[config.mk]
export PLATFORM = ihp-sg13g2
export DESIGN_NAME = pooling_layer_v2
export DESIGN_NICKNAME = d
export VERILOG_FILES = /design/src/rtl/pooling_layer_v2_pkg.sv /design/src/rtl/pooling_reduce_unit.sv /design/src/rtl/pooling_layer_v2.sv
export SDC_FILE = /design/constraint.sdc
export NUM_CORES = 1
export LEC_CHECK = 0
export ABC_AREA = 1
export BUFFER_PORTS_ARGS = -buffer_cell sg13g2_buf_2
export CORE_MARGIN = 24
export CORE_UTILIZATION = 29
export CTS_CLUSTER_DIAMETER = 30
export DETAILED_ROUTE_END_ITERATION = 10
export SETUP_SLACK_MARGIN = 0.5
export SLEW_MARGIN = 20
export SYNTH_ARGS = -nofsm -noshare
export SYNTH_HDL_FRONTEND = slang
export SYNTH_SLANG_ARGS = --single-unit
[constraint.sdc]
create_clock -name clk -period 2.5 [get_ports clk]
set_input_delay 0.5 -clock clk [delete_from_list [all_inputs] [get_ports clk]]
set_output_delay 0.5 -clock clk [all_outputs]
set_load 0.01 [all_outputs]
[src/rtl/pooling_layer_v2_pkg.sv]
//==============================================================================
// pooling_layer_v2_pkg - shared pooling mode codes and sizing helpers (rev 1.0)
//==============================================================================
`default_nettype none

package pooling_layer_v2_pkg;

  localparam logic POOL_MODE_MAX = 1'b0;
  localparam logic POOL_MODE_AVG = 1'b1;

  // Counter width helper; never returns less than one bit.
  function automatic int log2c(input int n);
    return ($clog2(n) < 1) ? 1 : $clog2(n);
  endfunction

  function automatic bit is_pow2(input int n);
    return (n > 0) && ((n & (n - 1)) == 0);
  endfunction

endpackage

`default_nettype wire

[src/rtl/pooling_reduce_unit.sv]
//==============================================================================
// pooling_reduce_unit - registered max/average reduction of one F x F window (rev 1.0)
//==============================================================================
`default_nettype none

module pooling_reduce_unit
  import pooling_layer_v2_pkg::*;
#(
  parameter int I_WIDTH     = 8,
  parameter int FILTER_SIZE = 2,
  parameter int AVG_EN      = 1
) (
  input  logic                                     clk,
  input  logic                                     rst_n,
  input  logic                                     i_valid,
  input  logic                                     i_mode,
  input  logic [I_WIDTH*FILTER_SIZE*FILTER_SIZE-1:0] i_window,
  output logic [I_WIDTH-1:0]                       o_pixel
);

  localparam int NPIX = FILTER_SIZE * FILTER_SIZE;
  localparam int LF   = $clog2(FILTER_SIZE);
  localparam int SW   = I_WIDTH + 2 * LF;

  logic [I_WIDTH-1:0] w_max;
  logic [I_WIDTH-1:0] w_avg;
  logic [I_WIDTH-1:0] w_result;

  always_comb begin
    w_max = '0;
    for (int i = 0; i < NPIX; i++) begin
      if (i_window[i*I_WIDTH +: I_WIDTH] > w_max) w_max = i_window[i*I_WIDTH +: I_WIDTH];
    end
  end

  generate
    if (AVG_EN != 0) begin : g_avg
      if (!is_pow2(FILTER_SIZE)) begin : g_bad_filter
        $error("pooling_reduce_unit: FILTER_SIZE must be a power of two when AVG_EN=1");
      end

      logic [SW-1:0] w_sum;

      always_comb begin
        w_sum = '0;
        for (int i = 0; i < NPIX; i++) begin
          w_sum = w_sum + SW'(i_window[i*I_WIDTH +: I_WIDTH]);
        end
      end

      // Divide by F*F as a truncating shift; the quotient always fits I_WIDTH.
      assign w_avg = I_WIDTH'(w_sum >> (2 * LF));
    end else begin : g_no_avg
      assign w_avg = '0;
    end
  endgenerate

  assign w_result = ((AVG_EN != 0) && (i_mode == POOL_MODE_AVG)) ? w_avg : w_max;

  always_ff @(posedge clk) begin
    if (!rst_n) begin
      o_pixel <= '0;
    end else if (i_valid) begin
      o_pixel <= w_result;
    end
  end

endmodule

`default_nettype wire

[src/rtl/pooling_layer_v2.sv]
//==============================================================================
// pooling_layer_v2 - streaming multi-channel 2-D max/average pooling layer (rev 1.0)
//==============================================================================
`default_nettype none

module pooling_layer_v2
  import pooling_layer_v2_pkg::*;
#(
  parameter int I_WIDTH     = 8,
  parameter int CHANNELS    = 1,
  parameter int FILTER_SIZE = 2,
  parameter int IMAGE_SIZE  = 8,
  parameter int STRIDE      = 2,
  parameter int AVG_EN      = 1
) (
  input  logic                         clk,
  input  logic                         rst_n,
  input  logic                         in_valid,
  input  logic                         mode,
  input  logic [I_WIDTH*CHANNELS-1:0]  input_data,
  output logic [I_WIDTH*CHANNELS-1:0]  output_data,
  output logic                         out_valid,
  output logic                         frame_done
);

  localparam int CW       = log2c(IMAGE_SIZE);
  localparam int PW       = log2c(STRIDE);
  localparam int OUT_SIZE = (IMAGE_SIZE - FILTER_SIZE) / STRIDE + 1;
  localparam int WBUS     = I_WIDTH * FILTER_SIZE * FILTER_SIZE;

  localparam logic [CW-1:0] LAST_POS  = CW'(IMAGE_SIZE - 1);
  localparam logic [CW-1:0] WIN_START = CW'(FILTER_SIZE - 1);
  localparam logic [CW-1:0] WIN_LAST  = CW'(FILTER_SIZE - 1 + (OUT_SIZE - 1) * STRIDE);
  localparam logic [PW-1:0] PH_LAST   = PW'(STRIDE - 1);

  logic [CW-1:0] r_col;
  logic [CW-1:0] r_row;
  logic [PW-1:0] r_col_ph;
  logic [PW-1:0] r_row_ph;
  logic          r_mode;

  logic w_first;
  logic w_mode_in;
  logic w_win_done;
  logic w_frame_last;
  logic w_row_end;

  assign w_first      = (r_col == '0) && (r_row == '0);
  assign w_mode_in    = (AVG_EN != 0) ? mode : POOL_MODE_MAX;
  assign w_row_end    = (r_col == LAST_POS);
  assign w_win_done   = (r_col >= WIN_START) && (r_row >= WIN_START) &&
                        (r_col_ph == '0) && (r_row_ph == '0);
  assign w_frame_last = w_win_done && (r_col == WIN_LAST) && (r_row == WIN_LAST);

  // Stride phases stay at 0 until the first full window, then count mod STRIDE.
  always_ff @(posedge clk) begin
    if (!rst_n) begin
      r_col    <= '0;
      r_row    <= '0;
      r_col_ph <= '0;
      r_row_ph <= '0;
      r_mode   <= POOL_MODE_MAX;
    end else if (in_valid) begin
      if (w_first) r_mode <= w_mode_in;
      if (w_row_end) begin
        r_col    <= '0;
        r_col_ph <= '0;
        if (r_row == LAST_POS) begin
          r_row    <= '0;
          r_row_ph <= '0;
        end else begin
          r_row <= r_row + 1'b1;
          if (r_row >= WIN_START) r_row_ph <= (r_row_ph == PH_LAST) ? '0 : r_row_ph + 1'b1;
        end
      end else begin
        r_col <= r_col + 1'b1;
        if (r_col >= WIN_START) r_col_ph <= (r_col_ph == PH_LAST) ? '0 : r_col_ph + 1'b1;
      end
    end
  end

  logic                        r_px_valid;
  logic                        r_px_done;
  logic                        r_px_last;
  logic                        r_px_mode;
  logic [CW-1:0]               r_px_col;
  logic [I_WIDTH*CHANNELS-1:0] r_px_data;
  logic                        r_s1_valid;
  logic                        r_s1_last;
  logic                        r_s1_mode;
  logic                        r_out_valid;
  logic                        r_frame_done;

  // Capture stage, window-update stage, then the registered reduction.
  always_ff @(posedge clk) begin
    if (!rst_n) begin
      r_px_valid   <= 1'b0;
      r_px_done    <= 1'b0;
      r_px_last    <= 1'b0;
      r_px_mode    <= POOL_MODE_MAX;
      r_px_col     <= '0;
      r_px_data    <= '0;
      r_s1_valid   <= 1'b0;
      r_s1_last    <= 1'b0;
      r_s1_mode    <= POOL_MODE_MAX;
      r_out_valid  <= 1'b0;
      r_frame_done <= 1'b0;
    end else begin
      r_px_valid <= in_valid;
      if (in_valid) begin
        r_px_data <= input_data;
        r_px_col  <= r_col;
        r_px_done <= w_win_done;
        r_px_last <= w_frame_last;
        r_px_mode <= w_first ? w_mode_in : r_mode;
      end
      r_s1_valid <= r_px_valid && r_px_done;
      r_s1_last  <= r_px_valid && r_px_last;
      if (r_px_valid) r_s1_mode <= r_px_mode;
      r_out_valid  <= r_s1_valid;
      r_frame_done <= r_s1_valid && r_s1_last;
    end
  end

  assign out_valid  = r_out_valid;
  assign frame_done = r_frame_done;

  generate
    for (genvar c = 0; c < CHANNELS; c++) begin : g_ch
      logic [I_WIDTH-1:0] w_pixel;
      logic [I_WIDTH-1:0] w_newcol [FILTER_SIZE];
      logic [I_WIDTH-1:0] r_win    [FILTER_SIZE][FILTER_SIZE];
      logic [WBUS-1:0]    w_win_bus;

      assign w_pixel                 = r_px_data[c*I_WIDTH +: I_WIDTH];
      assign w_newcol[FILTER_SIZE-1] = w_pixel;

      if (FILTER_SIZE > 1) begin : g_lb
        // Cascaded line buffers: r_lb[k] holds the row k+1 above the current one.
        logic [I_WIDTH-1:0] r_lb [FILTER_SIZE-1][IMAGE_SIZE];

        for (genvar k = 0; k < FILTER_SIZE - 1; k++) begin : g_tap
          assign w_newcol[FILTER_SIZE-2-k] = r_lb[k][r_px_col];
        end

        always_ff @(posedge clk) begin
          if (r_px_valid) begin
            r_lb[0][r_px_col] <= w_pixel;
            for (int k = 1; k < FILTER_SIZE - 1; k++) begin
              r_lb[k][r_px_col] <= r_lb[k-1][r_px_col];
            end
          end
        end
      end

      always_ff @(posedge clk) begin
        if (r_px_valid) begin
          for (int r = 0; r < FILTER_SIZE; r++) begin
            for (int f = 0; f < FILTER_SIZE - 1; f++) begin
              r_win[r][f] <= r_win[r][f+1];
            end
            r_win[r][FILTER_SIZE-1] <= w_newcol[r];
          end
        end
      end

      for (genvar r = 0; r < FILTER_SIZE; r++) begin : g_row
        for (genvar f = 0; f < FILTER_SIZE; f++) begin : g_col
          assign w_win_bus[(r*FILTER_SIZE+f)*I_WIDTH +: I_WIDTH] = r_win[r][f];
        end
      end

      pooling_reduce_unit #(
        .I_WIDTH     (I_WIDTH),
        .FILTER_SIZE (FILTER_SIZE),
        .AVG_EN      (AVG_EN)
      ) u_reduce (
        .clk      (clk),
        .rst_n    (rst_n),
        .i_valid  (r_s1_valid),
        .i_mode   (r_s1_mode),
        .i_window (w_win_bus),
        .o_pixel  (output_data[c*I_WIDTH +: I_WIDTH])
      );
    end
  endgenerate

endmodule

`default_nettype wire

Yosys cells after proc, flatten, opt, wreduce, memory -nomap -nowiden
Memory sizes are Yosys's and may differ from the RTL's.
Cells that the tools add are included.
- bitwise gates (word level): 3
- magnitude comparators: 8
- equal/unequal tests: 2
- reductions and logical operators: 18
- mux-type cells: 22
- add/subtract/negate cells: 7
- operators by type and width (cell ; number):
    $mux W64 ; 1
    $mux W8 ; 8
    $bmux W8 S3 ; 1
    $demux W8 S3 ; 1
    $gt A8 B8 Y1 ; 3
    $add A10 B8 Y10 ; 2
    $logic_and A1 B1 Y1 ; 10
    $add A8 B8 Y9 ; 1
    $mux W1 ; 9
    $gt A8 B1 Y1 const B ; 1
    $add A3 B1 Y3 const B ; 2
    $eq A3 B3 Y1 const B ; 2
    $ge A3 B1 Y1 const B ; 2
    $logic_not A3 Y1 ; 2
    $mux W3 ; 2
    $reduce_and A2 Y1 ; 3
    $ge A4 B4 Y1 const B ; 1
    $lt A4 B1 Y1 const B ; 1
    $not A3 Y4 ; 1
    $reduce_bool A2 Y1 ; 2
    $reduce_and A3 Y1 ; 1
    $add A1 B1 Y1 const B ; 2
    $not A1 Y1 ; 2
- RAM bits: 96
- flip-flop bits (word level): 36
- output and inout bits: 10
- input bits: 12
- memories: 2
- memory list (memory ; words ; bits a word ; rd ports ; clocked after Yosys merged registers in ; wr ports ; line ; text):
    g_ch[0].g_lb.r_lb ; 1 ; 64 ; 1 ; 0 ; 1 ; pooling_layer_v2.sv:140 ; logic [I_WIDTH-1:0] r_lb [FILTER_SIZE-1][IMAGE_SIZE];
    g_ch[0].r_win ; 2 ; 16 ; 2 ; 0 ; 2 ; pooling_layer_v2.sv:132 ; logic [I_WIDTH-1:0] r_win [FILTER_SIZE][FILTER_SIZE];

Depth between registers and ports, before layout
Gate-level depths: netlist of the first run.
An unclocked memory read counts as a cell.
- depth after elaboration: 10
- mapped depth: 33

Cells and area by module
Synthesis of the first run repeated with hierarchy kept, for this count alone.
- cells, all modules: 946
- area, all modules: 13700.5 um^2
- modules (own cells, without submodules) (module ; sequential area each (um^2) ; area each (um^2) ; instances ; cells each):
    pooling_layer_v2 ; 6074.6 ; 10367.5 ; 1 ; 612
    pooling_reduce_unit ; 391.9 ; 3333.1 ; 1 ; 334

Worst setup path after synthesis of the first run
OpenSTA, ideal clock, no wires.
- kind: reg2reg
- from: mem g_ch[0].r_win[0][7] (netlist name)
- to: reg g_ch[0].u_reduce.o_pixel[4]
- buffers on the path: 3
- data required time: 2.376 ns
- cell stages (with the launch flop): 29
- slack: 0.231 ns
- data arrival time: 2.145 ns
- library setup time: 0.124 ns
- period minus slack after synthesis: 2.269 ns
- cell sequence: dfrbpq_1 -> buf_8 -> xor2_1 -> nor2_2 -> and2_1 -> nand3_1 -> buf_4 -> nand2_2 -> buf_8 -> o21ai_1 -> nand2_2 -> nand2_1 -> nor2_2 -> nand2_2 -> nand2_1 -> nand2_1 -> nand2_2 -> nand2_2 -> nand2_2 -> nand2_2 -> nand3_1 -> nor2b_1 -> nor2_2 -> nand2_2 -> nand2_2 -> nand2_2 -> nand2_1 -> nand3_1 -> a21oi_1
- RTL lines (element ; line ; text):
    from (decl) ; pooling_layer_v2.sv:132 ;
    to (signal assigned) ; pooling_reduce_unit.sv:64 ; o_pixel <= w_result;
    to (decl) ; pooling_reduce_unit.sv:18 ; output logic [I_WIDTH-1:0] o_pixel

==> results of run 1 <==
[Yosys cell counts (all sizes together)]
cell | count | area, sq um
a21oi | 79 | 722
a221oi | 24 | 348
a22oi | 1 | 10.8
and2 | 5 | 45.4
and3 | 2 | 25.4
buf | 37 | 325
dfrbpq | 132 | 6470
inv | 82 | 448
nand2 | 194 | 1480
nand2b | 12 | 109
nand3 | 42 | 381
nand3b | 1 | 12.7
nor2 | 76 | 566
nor2b | 19 | 172
nor3 | 10 | 98.0
nor4 | 2 | 21.8
o21ai | 113 | 1030
or2 | 1 | 9.07
tiehi | 1 | 7.26
xnor2 | 22 | 319
xor2 | 11 | 160
[path summary, 6_finish.rpt]
| check | start | slack (ns) | cells after the start | end |
|---|---|---|---|---|
| worst min register to register | r_s1_last | 0.26 | 1 | frame_done |
| worst min-delay path | r_s1_last | 0.26 | 1 | frame_done |
| worst max-delay path | g_ch[0].r_win[0][15] | -0.11 | 31 | g_ch[0].u_reduce.o_pixel[6] |
| worst max register to register | g_ch[0].r_win[0][15] | -0.11 | 31 | g_ch[0].u_reduce.o_pixel[6] |
[through the flow]
stage | worst slack, ns | utilization (%) | hold WS (ns)
after global placement | 0.0677 | 33.0 | 0.255
after detailed placement | -0.0382 | 33.0 | 0.258
after floorplan | 0.231 | - | 0.246
final | -0.112 | 38.5 | 0.261
after global routing | -0.349 | 38.5 | 0.273
after CTS | 0.0810 | 38.2 | 0.265
[metal layers]
metal	vias up	share of wire [%]
Metal1	3496	-
Metal2	2860	54
Metal3	122	43
Metal4	0	2.7
Metal5	-	0
[logic make-up (layout without fill, tap and decap cells)]
logic type	Yosys count	after routing	share of synthesized area, %
compound gates	217	217	16.5
xor+xnor	33	33	3.76
buf+inv	119	317	6.06
flops	132	132	50.7
other cells	1	132	0.0569
simple gates	364	364	22.9
[power by group]
| group | total (mW) | internal, mW | switching, mW |
|---|---|---|---|
| clock | 2.68 | 1.90 | 0.781 |
| sequential | 3.21 | 3.12 | 0.0955 |
| combinational | 1.84 | 0.842 | 1.00 |
[registers in the layout, summed over array words and instances, names as in the netlist, 3 cells and up]
| name | count |
|---|---|
| g_ch.g_lb.r_lb | 64 |
| r_px_col | 3 |
| g_ch.r_win | 32 |
| r_row | 3 |
| g_ch.w_pixel | 8 |
| r_col | 3 |
| g_ch.u_reduce.o_pixel | 8 |
[layout make-up]
cell class                      count  area, sq um  area share [%]
Inverter                           82          450            2.73
Clock inverter                      4         21.8           0.132
Timing Repair Buffer              182         1440            8.77
Clock buffer                       49         1500            9.14
Tie cell                          132          958            5.82
Multi-Input combinational cell    614         5600            34.0
Sequential cell                   132         6480            39.4
[what timing repair did]
action / 4_1_cts / 5_1_grt
gates resized for setup: 29 / 18
setup endpoints to repair: 8 / 8
pin swaps: 30 / 23
setup buffers: 82 / 10
==> impl_metrics.yaml, run 1 <==
run_status:
  outcome: "finished with violations"
  violations: "max-fanout violations, negative setup slack"
clock_network:
  clock-root-buffer: "buf_8"
  cts_tree: "done"
  h-tree-depth: 5
  cts.sinks: 132
  path_clk_slew_ns: 0.02
  cts_made_buffers: 49
  worstSkewPairLatency_ns: 0.37
  cts_hold_buffers: 0
  clockBufferDepth: 3
synthesis:
  syn_area_sq_mm: 0.0127
  synth-seq-cells: 132
  synth_cells: 866
  yosysWarnings: 1
  synth.avg_cell_area_sq_um: 14.7
  synth_cell_types: 29
  seq_area_frac_synth_pct: 50.7
layout:
  final_common_cell: "nand2_1"
  final_nets: 1205
  num_antenna_cells: 0
  finalNonFillerCells: 1195
  fill_cells: 2702
  fin_area_sq_mm: 0.0165
  final_cell_mix: "158 x nand2_1, 149 x buf_1, 132 x tiehi, 126 x dfrbpq_1, 113 x o21ai_1"
  drive_above_1_share_pct: 11.9
  area_delta_synth_final_pct: 29.1
placed_design:
  numPlacedInstances: 1050
  io_buffers: 21
  dp_hpwl_microns: 18000
  dpl_cell_area_sq_mm: 0.0141
  place_congestion: 0.462
power_and_ir_drop:
  ir_worst_vdd_v: 0.00943
  p_leak_nw: 1730
  p_per_area_mw_per_mm2: 470
  power_mw: 7.74
floorplan:
  io_pins: 22
  start_util_pct: 29.8
  tapCellCount: 0
  die_w_microns: 258
  dieHeight_microns: 258
  die_area_sq_mm: 0.0664
  core_sq_mm: 0.0427
  rows: 54
timing:
  setup_viol: 8
  fmax_mhz: 383
  tightest_slew_ns: 0.304
  tns_ns: -0.809
  finalCriticalPeriod_ns: 2.61
  skew_ns: 0.0150
  slew_headroom_pct: 87.9
  slew_violations: 0
  drv_fanout: 1
  period_share_pct: 104
  finalHoldViolCount: 0
  rsz0062_at_grt: "true"
  layout_setup_ws_ns: -0.112
setup_path:
  crit_arrival_ns: 2.86
  path_buf_inv: 22
  crit_top_cell: "buf_1"
  critPathKind: "reg -> reg"
  critPathMaxStageDelay_ns: 0.19
  path_delay_family: "buffers and inverters"
  required_ns: 2.75
  worstSetupStartpointType: "flip-flop"
  cp-end-kind: "flip-flop"
  cp_max_fo: 3
  slowest_stage: "dfrbpq_2"
grt:
  grt_pass1_vias: 6386
  use_metal2_pct: 12.2
  grt_max_degree: 17
  global_route.usage.metal3_pct: 8.14
  antenna_found_initial: 0
  grt_pass1_wl_microns: 39200
  metal4_usage_pct: 0
  grt_busiest_layer: "Metal2"
  track_usage_pct: 4.98
  grt-ovfl-total: 0
route:
  drtPass1Iterations: 4
  vias: 6478
  drc: 0
  drtAntennaViolNets: 0
  wl_metal4_microns: 664
  metal2_length_microns: 13400
  vias_per_cell: 5.42
  wl_metal3_microns: 10800
  detail_route.wl_per_cell_microns: 20.8
  drt_iter0_markers: 398
  drt_wl_total_microns: 24900
job:
  maxCapViolCount: 0
hold_path:
  hp-class: "reg -> reg"
Note: power is estimated with default switching activity, not from simulation.
==> run 2: changes to the inputs <==
==> constraint.sdc (replaced) <==
create_clock -name clk -period 3.4 [get_ports clk]
set_input_delay 0.68 -clock clk [delete_from_list [all_inputs] [get_ports clk]]
set_output_delay 0.68 -clock clk [all_outputs]
set_load 0.01 [all_outputs]
==> run 2 against run 1 <==
Net effect:
- the flow finishes with violations (max-fanout violations)
- highest routed layer unchanged
- final cell count down 8.8%
- first-iteration DRC count decreased by 40%
- hold slack barely moved
- critical path depth is 4 lower
- via count is 6.9% lower
- clock power shrank 26%
- die area stayed put
- combinational power decreased by 47%
- routed wire length is 5.5% lower
- largest power group unchanged
- register-to-register slack better by 0.85 ns
- utilization down 2.2 points
- clock skew grew 0.00097 ns
==> impl_metrics.yaml, run 2 (synthesized netlist as in run 1, its figures left out) <==
grt:
  grt_max_degree: 17
  grt_pass1_vias: 6137
  track_usage_pct: 4.88
  grt-ovfl-total: 0
  antenna_found_initial: 0
  grt_pass1_wl_microns: 38100
hold_path:
  hold_start: "r_s1_last"
  hp-class: "reg -> reg"
layout:
  final_common_cell: "nand2_1"
  final_nets: 1100
  largest_reg_flops: 64
  finalNonFillerCells: 1090
  drive_above_1_share_pct: 9.36
  final_cell_mix: "175 x nand2_1, 132 x tiehi, 129 x dfrbpq_1, 113 x o21ai_1, 85 x inv_1"
  regMostFlops: "g_ch.g_lb.r_lb"
  area_delta_synth_final_pct: 21.7
  top_regs: "g_ch.g_lb.r_lb: 64 flops, g_ch.r_win: 32 flops"
  num_antenna_cells: 0
timing:
  slew_violations: 0
  fmax_mhz: 375
  period_share_pct: 78.4
  finalHoldViolCount: 0
  rsz0062_at_grt: "true"
  skew_ns: 0.0159
  tightest_slew_ns: 0.274
  slew_headroom_pct: 89.1
  drv_fanout: 1
  setup_viol: 0
  tns_ns: 0
  finalCriticalPeriod_ns: 2.67
power_and_ir_drop:
  p_clk_share_pct: 37.1
  p_leak_nw: 1770
  p_comb_share_pct: 18.4
  power.switching_mw: 1.25
  ir_worst_vdd_v: 0.00517
  seq_power_share_pct: 44.5
  sw_frac_of_total_pct: 23.4
  p_int_mw: 4.07
  p_per_area_mw_per_mm2: 343
route:
  wl_metal4_microns: 411
  vias_per_cell: 5.53
  drt_iter0_markers: 240
  drt_wl_total_microns: 23500
  metal2_length_microns: 12300
  vias: 6031
  drc: 0
  drtAntennaViolNets: 0
  wl_metal3_microns: 10800
  drtPass1Iterations: 4
  detail_route.wl_per_cell_microns: 21.5
clock_network:
  clock-root-buffer: "buf_8"
  cts_made_buffers: 49
  h-tree-depth: 5
  cts_tree: "done"
  path_clk_slew_ns: 0.02
  worstSkewPairLatency_ns: 0.37
  clockBufferDepth: 3
  cts.sinks: 132
floorplan:
  dieHeight_microns: 258
  io_pins: 22
  start_util_pct: 29.8
  tapCellCount: 0
  rows: 54
  die_w_microns: 258
  die_area_sq_mm: 0.0664
  core_sq_mm: 0.0427
setup_path:
  startpoint: "g_ch[0].r_win[0][15]"
  worstSetupStartpointType: "flip-flop"
  crit_arrival_ns: 2.91
  required_ns: 3.64
  crit_top_cell: "nand2_1"
  cp_max_fo: 8
  critPathKind: "reg -> reg"
  critPathMaxStageDelay_ns: 0.22
  slowest_stage: "dfrbpq_1"
  r2r_start: "g_ch[0].r_win[0][15]"
  cp-end-kind: "flip-flop"
job:
  maxCapViolCount: 0
run_status:
  violations: "max-fanout violations"
  outcome: "finished with violations"
placed_design:
  place_congestion: 0.461
  io_buffers: 21
  dp_hpwl_microns: 17800
  numPlacedInstances: 1026
[run 2: layout make-up]
type | instances | area, sq um
Clock buffer | 49 | 1500
Tie cell | 132 | 958
Multi-Input combinational cell | 614 | 5500
Timing Repair Buffer | 77 | 608
Clock inverter | 4 | 21.8
Sequential cell | 132 | 6470
Inverter | 82 | 448
Fill cell | 2750 | 27200
[run 2: what timing repair did]
action | 4_1_cts | 5_1_grt
hold endpoints to repair | 0 | 0
cloned | 0 | 0
pin swaps | 1 | 10
setup buffers | 2 | 9
gates resized for setup | 0 | 5
setup endpoints to repair | 7 | 7
hold buffers | 0 | 0
[run 2: routing by layer]
layer | up-vias | GRT usage [%] | share of wire [%]
Metal1 | 3282 | - | -
Metal4 | 0 | 0 | 1.8
Metal5 | - | 0 | 0
Metal2 | 2674 | 11.6 | 52
Metal3 | 75 | 8.27 | 46
[run 2: power groups by stage]
stage / combinational (mW) / sequential (mW) / clock (mW)
global route: 1.11 / 2.38 / 2.08
CTS: 0.956 / 2.37 / 2.00
detailed placement: 0.949 / 2.38 / 0
floorplan: 0.792 / 2.35 / 0
finish: 0.980 / 2.37 / 1.98
global placement: 0.934 / 2.38 / 0
[run 2: path summary, 6_finish.rpt]
kind | to | slack [ns] | depth (start not counted)
min reg2reg | frame_done | 0.26 | 1
max | g_ch[0].u_reduce.o_pixel[2] | 0.73 | 27
max reg2reg | g_ch[0].u_reduce.o_pixel[2] | 0.73 | 27
min | frame_done | 0.26 | 1
[run 2: metrics by stage]
stage	instance area [sq um]	total power, mW	hold slack [ns]	setup slack (ns)	utilization [%]
6_report	15500	5.32	0.261	0.735	36.3
4_1_cts	15400	5.32	0.263	0.570	36.1
2_1_floorplan	13700	3.14	0.246	1.13	-
3_3_place_gp	13900	3.31	0.256	0.572	32.5
3_5_place_dp	13900	3.33	0.257	0.429	32.5
5_1_grt	15500	5.57	0.274	0.464	36.3
[run 2: worst max-delay path, delay by kind of cell, from the launching register on]
| family | cells | cell delay (ns) |
|---|---|---|
| AO/OA/AOI/OAI | 2 | 0.21 |
| XOR/XNOR | 1 | 0.22 |
| buffers and inverters | 5 | 0.50 |
| flip-flops | 1 | 0.22 |
| AND/OR/NAND/NOR | 19 | 1.39 |
==> run 3: changes to the inputs <==
==> constraint.sdc (replaced) <==
create_clock -name clk -period 2.2 [get_ports clk]
set_input_delay 0.44 -clock clk [delete_from_list [all_inputs] [get_ports clk]]
set_output_delay 0.44 -clock clk [all_outputs]
set_load 0.01 [all_outputs]
==> run 3 against run 2 <==
Net effect:
- the flow finishes with violations (max-fanout violations, negative setup slack)
- design area rose by 7.0%
- critical path depth fell by 2
- combinational power rose by 110%
- highest routed layer unchanged
- fmax rose by 6.1%
- sequential share of layout area fell by 2.7 points
- global-route usage barely moved
- sequential cell count did not move
- hold slack got worse by 0.0034 ns
- total power rose by 64%
- first-iteration DRC count rose by 6.7%
==> impl_metrics.yaml, run 3 (synthesized netlist as in run 1, its figures left out) <==
floorplan:
  rows: 54
  start_util_pct: 29.8
  die_w_microns: 258
  core_sq_mm: 0.0427
  dieHeight_microns: 258
  io_pins: 22
  die_area_sq_mm: 0.0664
  tapCellCount: 0
placed_design:
  dpl_cell_area_sq_mm: 0.0147
  numPlacedInstances: 1130
  place_congestion: 0.463
  io_buffers: 21
  dp_slack_ns: -0.237
  dp_hpwl_microns: 18400
power_and_ir_drop:
  sw_frac_of_total_pct: 23.6
  p_clk_share_pct: 34.8
  power_mw: 8.73
  p_leak_nw: 1710
  ir_worst_vdd_v: 0.0166
  p_per_area_mw_per_mm2: 526
  power.switching_mw: 2.06
  seq_power_share_pct: 41.7
  p_int_mw: 6.67
  p_comb_share_pct: 23.5
timing:
  drv_fanout: 1
  slew_violations: 0
  finalHoldViolCount: 0
  tns_ns: -2.16
  timing.hold.ws_ns: 0.258
  setup_viol: 8
  slew_headroom_pct: 89.3
  tightest_slew_ns: 0.268
  period_share_pct: 114
  layout_setup_ws_ns: -0.311
  fmax_mhz: 398
  finalCriticalPeriod_ns: 2.51
  rsz0062_at_grt: "true"
  skew_ns: 0.00730
route:
  wl_metal4_microns: 660
  detail_route.wl_per_cell_microns: 19.5
  drt_iter0_markers: 256
  drc: 0
  vias: 6379
  drtAntennaViolNets: 0
  drt_wl_total_microns: 23700
  vias_per_cell: 5.24
  wl_metal3_microns: 10800
  drtPass1Iterations: 4
  metal2_length_microns: 12300
setup_path:
  required_ns: 2.43
  worstSetupStartpointType: "flip-flop"
  cp-end-kind: "flip-flop"
  cp_max_fo: 8
  crit_arrival_ns: 2.74
  critPathKind: "reg -> reg"
run_status:
  outcome: "finished with violations"
  violations: "max-fanout violations, negative setup slack"
clock_network:
  cts_tree: "done"
  cts.sinks: 132
  h-tree-depth: 5
  clockBufferDepth: 3
  path_clk_slew_ns: 0.02
  cts_made_buffers: 49
  worstSkewPairLatency_ns: 0.37
  cts_hold_buffers: 0
  clock-root-buffer: "buf_8"
layout:
  top_regs: "g_ch.g_lb.r_lb: 64 flops, g_ch.r_win: 32 flops"
  finalNonFillerCells: 1218
  fill_cells: 2727
  drive_above_1_share_pct: 10.8
  num_antenna_cells: 0
  final_common_cell: "buf_1"
  area_delta_synth_final_pct: 30.3
  final_nets: 1227
  fin_util_pct: 38.9
  final_cell_mix: "168 x buf_1, 166 x nand2_1, 132 x tiehi, 128 x dfrbpq_1, 113 x o21ai_1"
  largest_reg_flops: 64
  fin_area_sq_mm: 0.0166
  regMostFlops: "g_ch.g_lb.r_lb"
grt:
  track_usage_pct: 4.88
  grt_pass1_wl_microns: 38700
  antenna_found_initial: 0
  grt_max_degree: 17
  grt_pass1_vias: 6440
  grt-ovfl-total: 0
hold_path:
  hp-class: "reg -> reg"
job:
  maxCapViolCount: 0
[run 3: cell count changes in the layout (fill, tap and decap cells not counted), moves of 2 or more]
| cell | previous run | this run |
|---|---|---|
| buf_1 | 53 | 168 |
| nand2_1 | 175 | 166 |
| nand2_2 | 19 | 28 |
| buf_2 | 23 | 31 |
| buf_8 | 33 | 38 |
| a21oi_1 | 78 | 76 |
| a21oi_2 | 1 | 3 |
[run 3: cell type report]
cell class / instances / area (sq um) / area share (%)
clock buffer: 50 / 1510 / 9.10
multi-input combinational: 614 / 5570 / 33.5
sequential: 132 / 6470 / 39.0
inverter: 82 / 448 / 2.70
tie: 132 / 958 / 5.77
timing repair buffer: 204 / 1630 / 9.79
clock inverter: 4 / 21.8 / 0.131
[run 3: repair_timing]
action / in CTS / in global routing
pin swaps: 4 / 13
resized for setup: 9 / 17
setup buffers: 21 / 13
setup endpoints to repair: 8 / 8
[run 3: path summary, 6_finish.rpt]
kind | from | end | slack [ns] | depth (start not counted)
max | g_ch[0].r_win[0][15] | g_ch[0].u_reduce.o_pixel[4] | -0.31 | 25
min | r_s1_last | frame_done | 0.26 | 1
max reg2reg | g_ch[0].r_win[0][15] | g_ch[0].u_reduce.o_pixel[4] | -0.31 | 25
min reg2reg | r_s1_last | frame_done | 0.26 | 1
[run 3: power by group through the flow]
stage / logic (mW) / clock network [mW] / registers (mW)
floorplan: 1.23 / 0 / 3.63
global placement: 1.81 / 0 / 3.66
detailed placement: 1.84 / 0 / 3.66
CTS: 1.94 / 3.07 / 3.64
global route: 2.30 / 3.18 / 3.66
finish: 2.05 / 3.04 / 3.64
[run 3: worst max-delay path: stages, from the launching register on]
cell and delay (ns):
dfrbpq_1 0.19, xor2_1 0.17, nor2_2 0.08, buf_1 0.08
a21oi_2 0.09, nand2_2 0.09, nand2_2 0.05, buf_8 0.09
o21ai_1 0.09, a22oi_1 0.13, nand2b_1 0.09, nor3_2 0.07
nand3_1 0.13, buf_2 0.13, buf_8 0.08, nand3_1 0.06
nand2_1 0.09, nand2_1 0.06, nand2_1 0.07, nand2_1 0.06
nand2_2 0.05, nand2_2 0.07, nand2_2 0.13, nand2_2 0.05
nand3_1 0.09, a21oi_1 0.10
[run 3: per-layer routing]
layer	up-vias	share of wire, %	GRT usage, %
Metal5	-	0	0
Metal4	0	2.8	0.131
Metal3	103	45	8.28
Metal2	2744	52	11.4
Metal1	3532	-	-
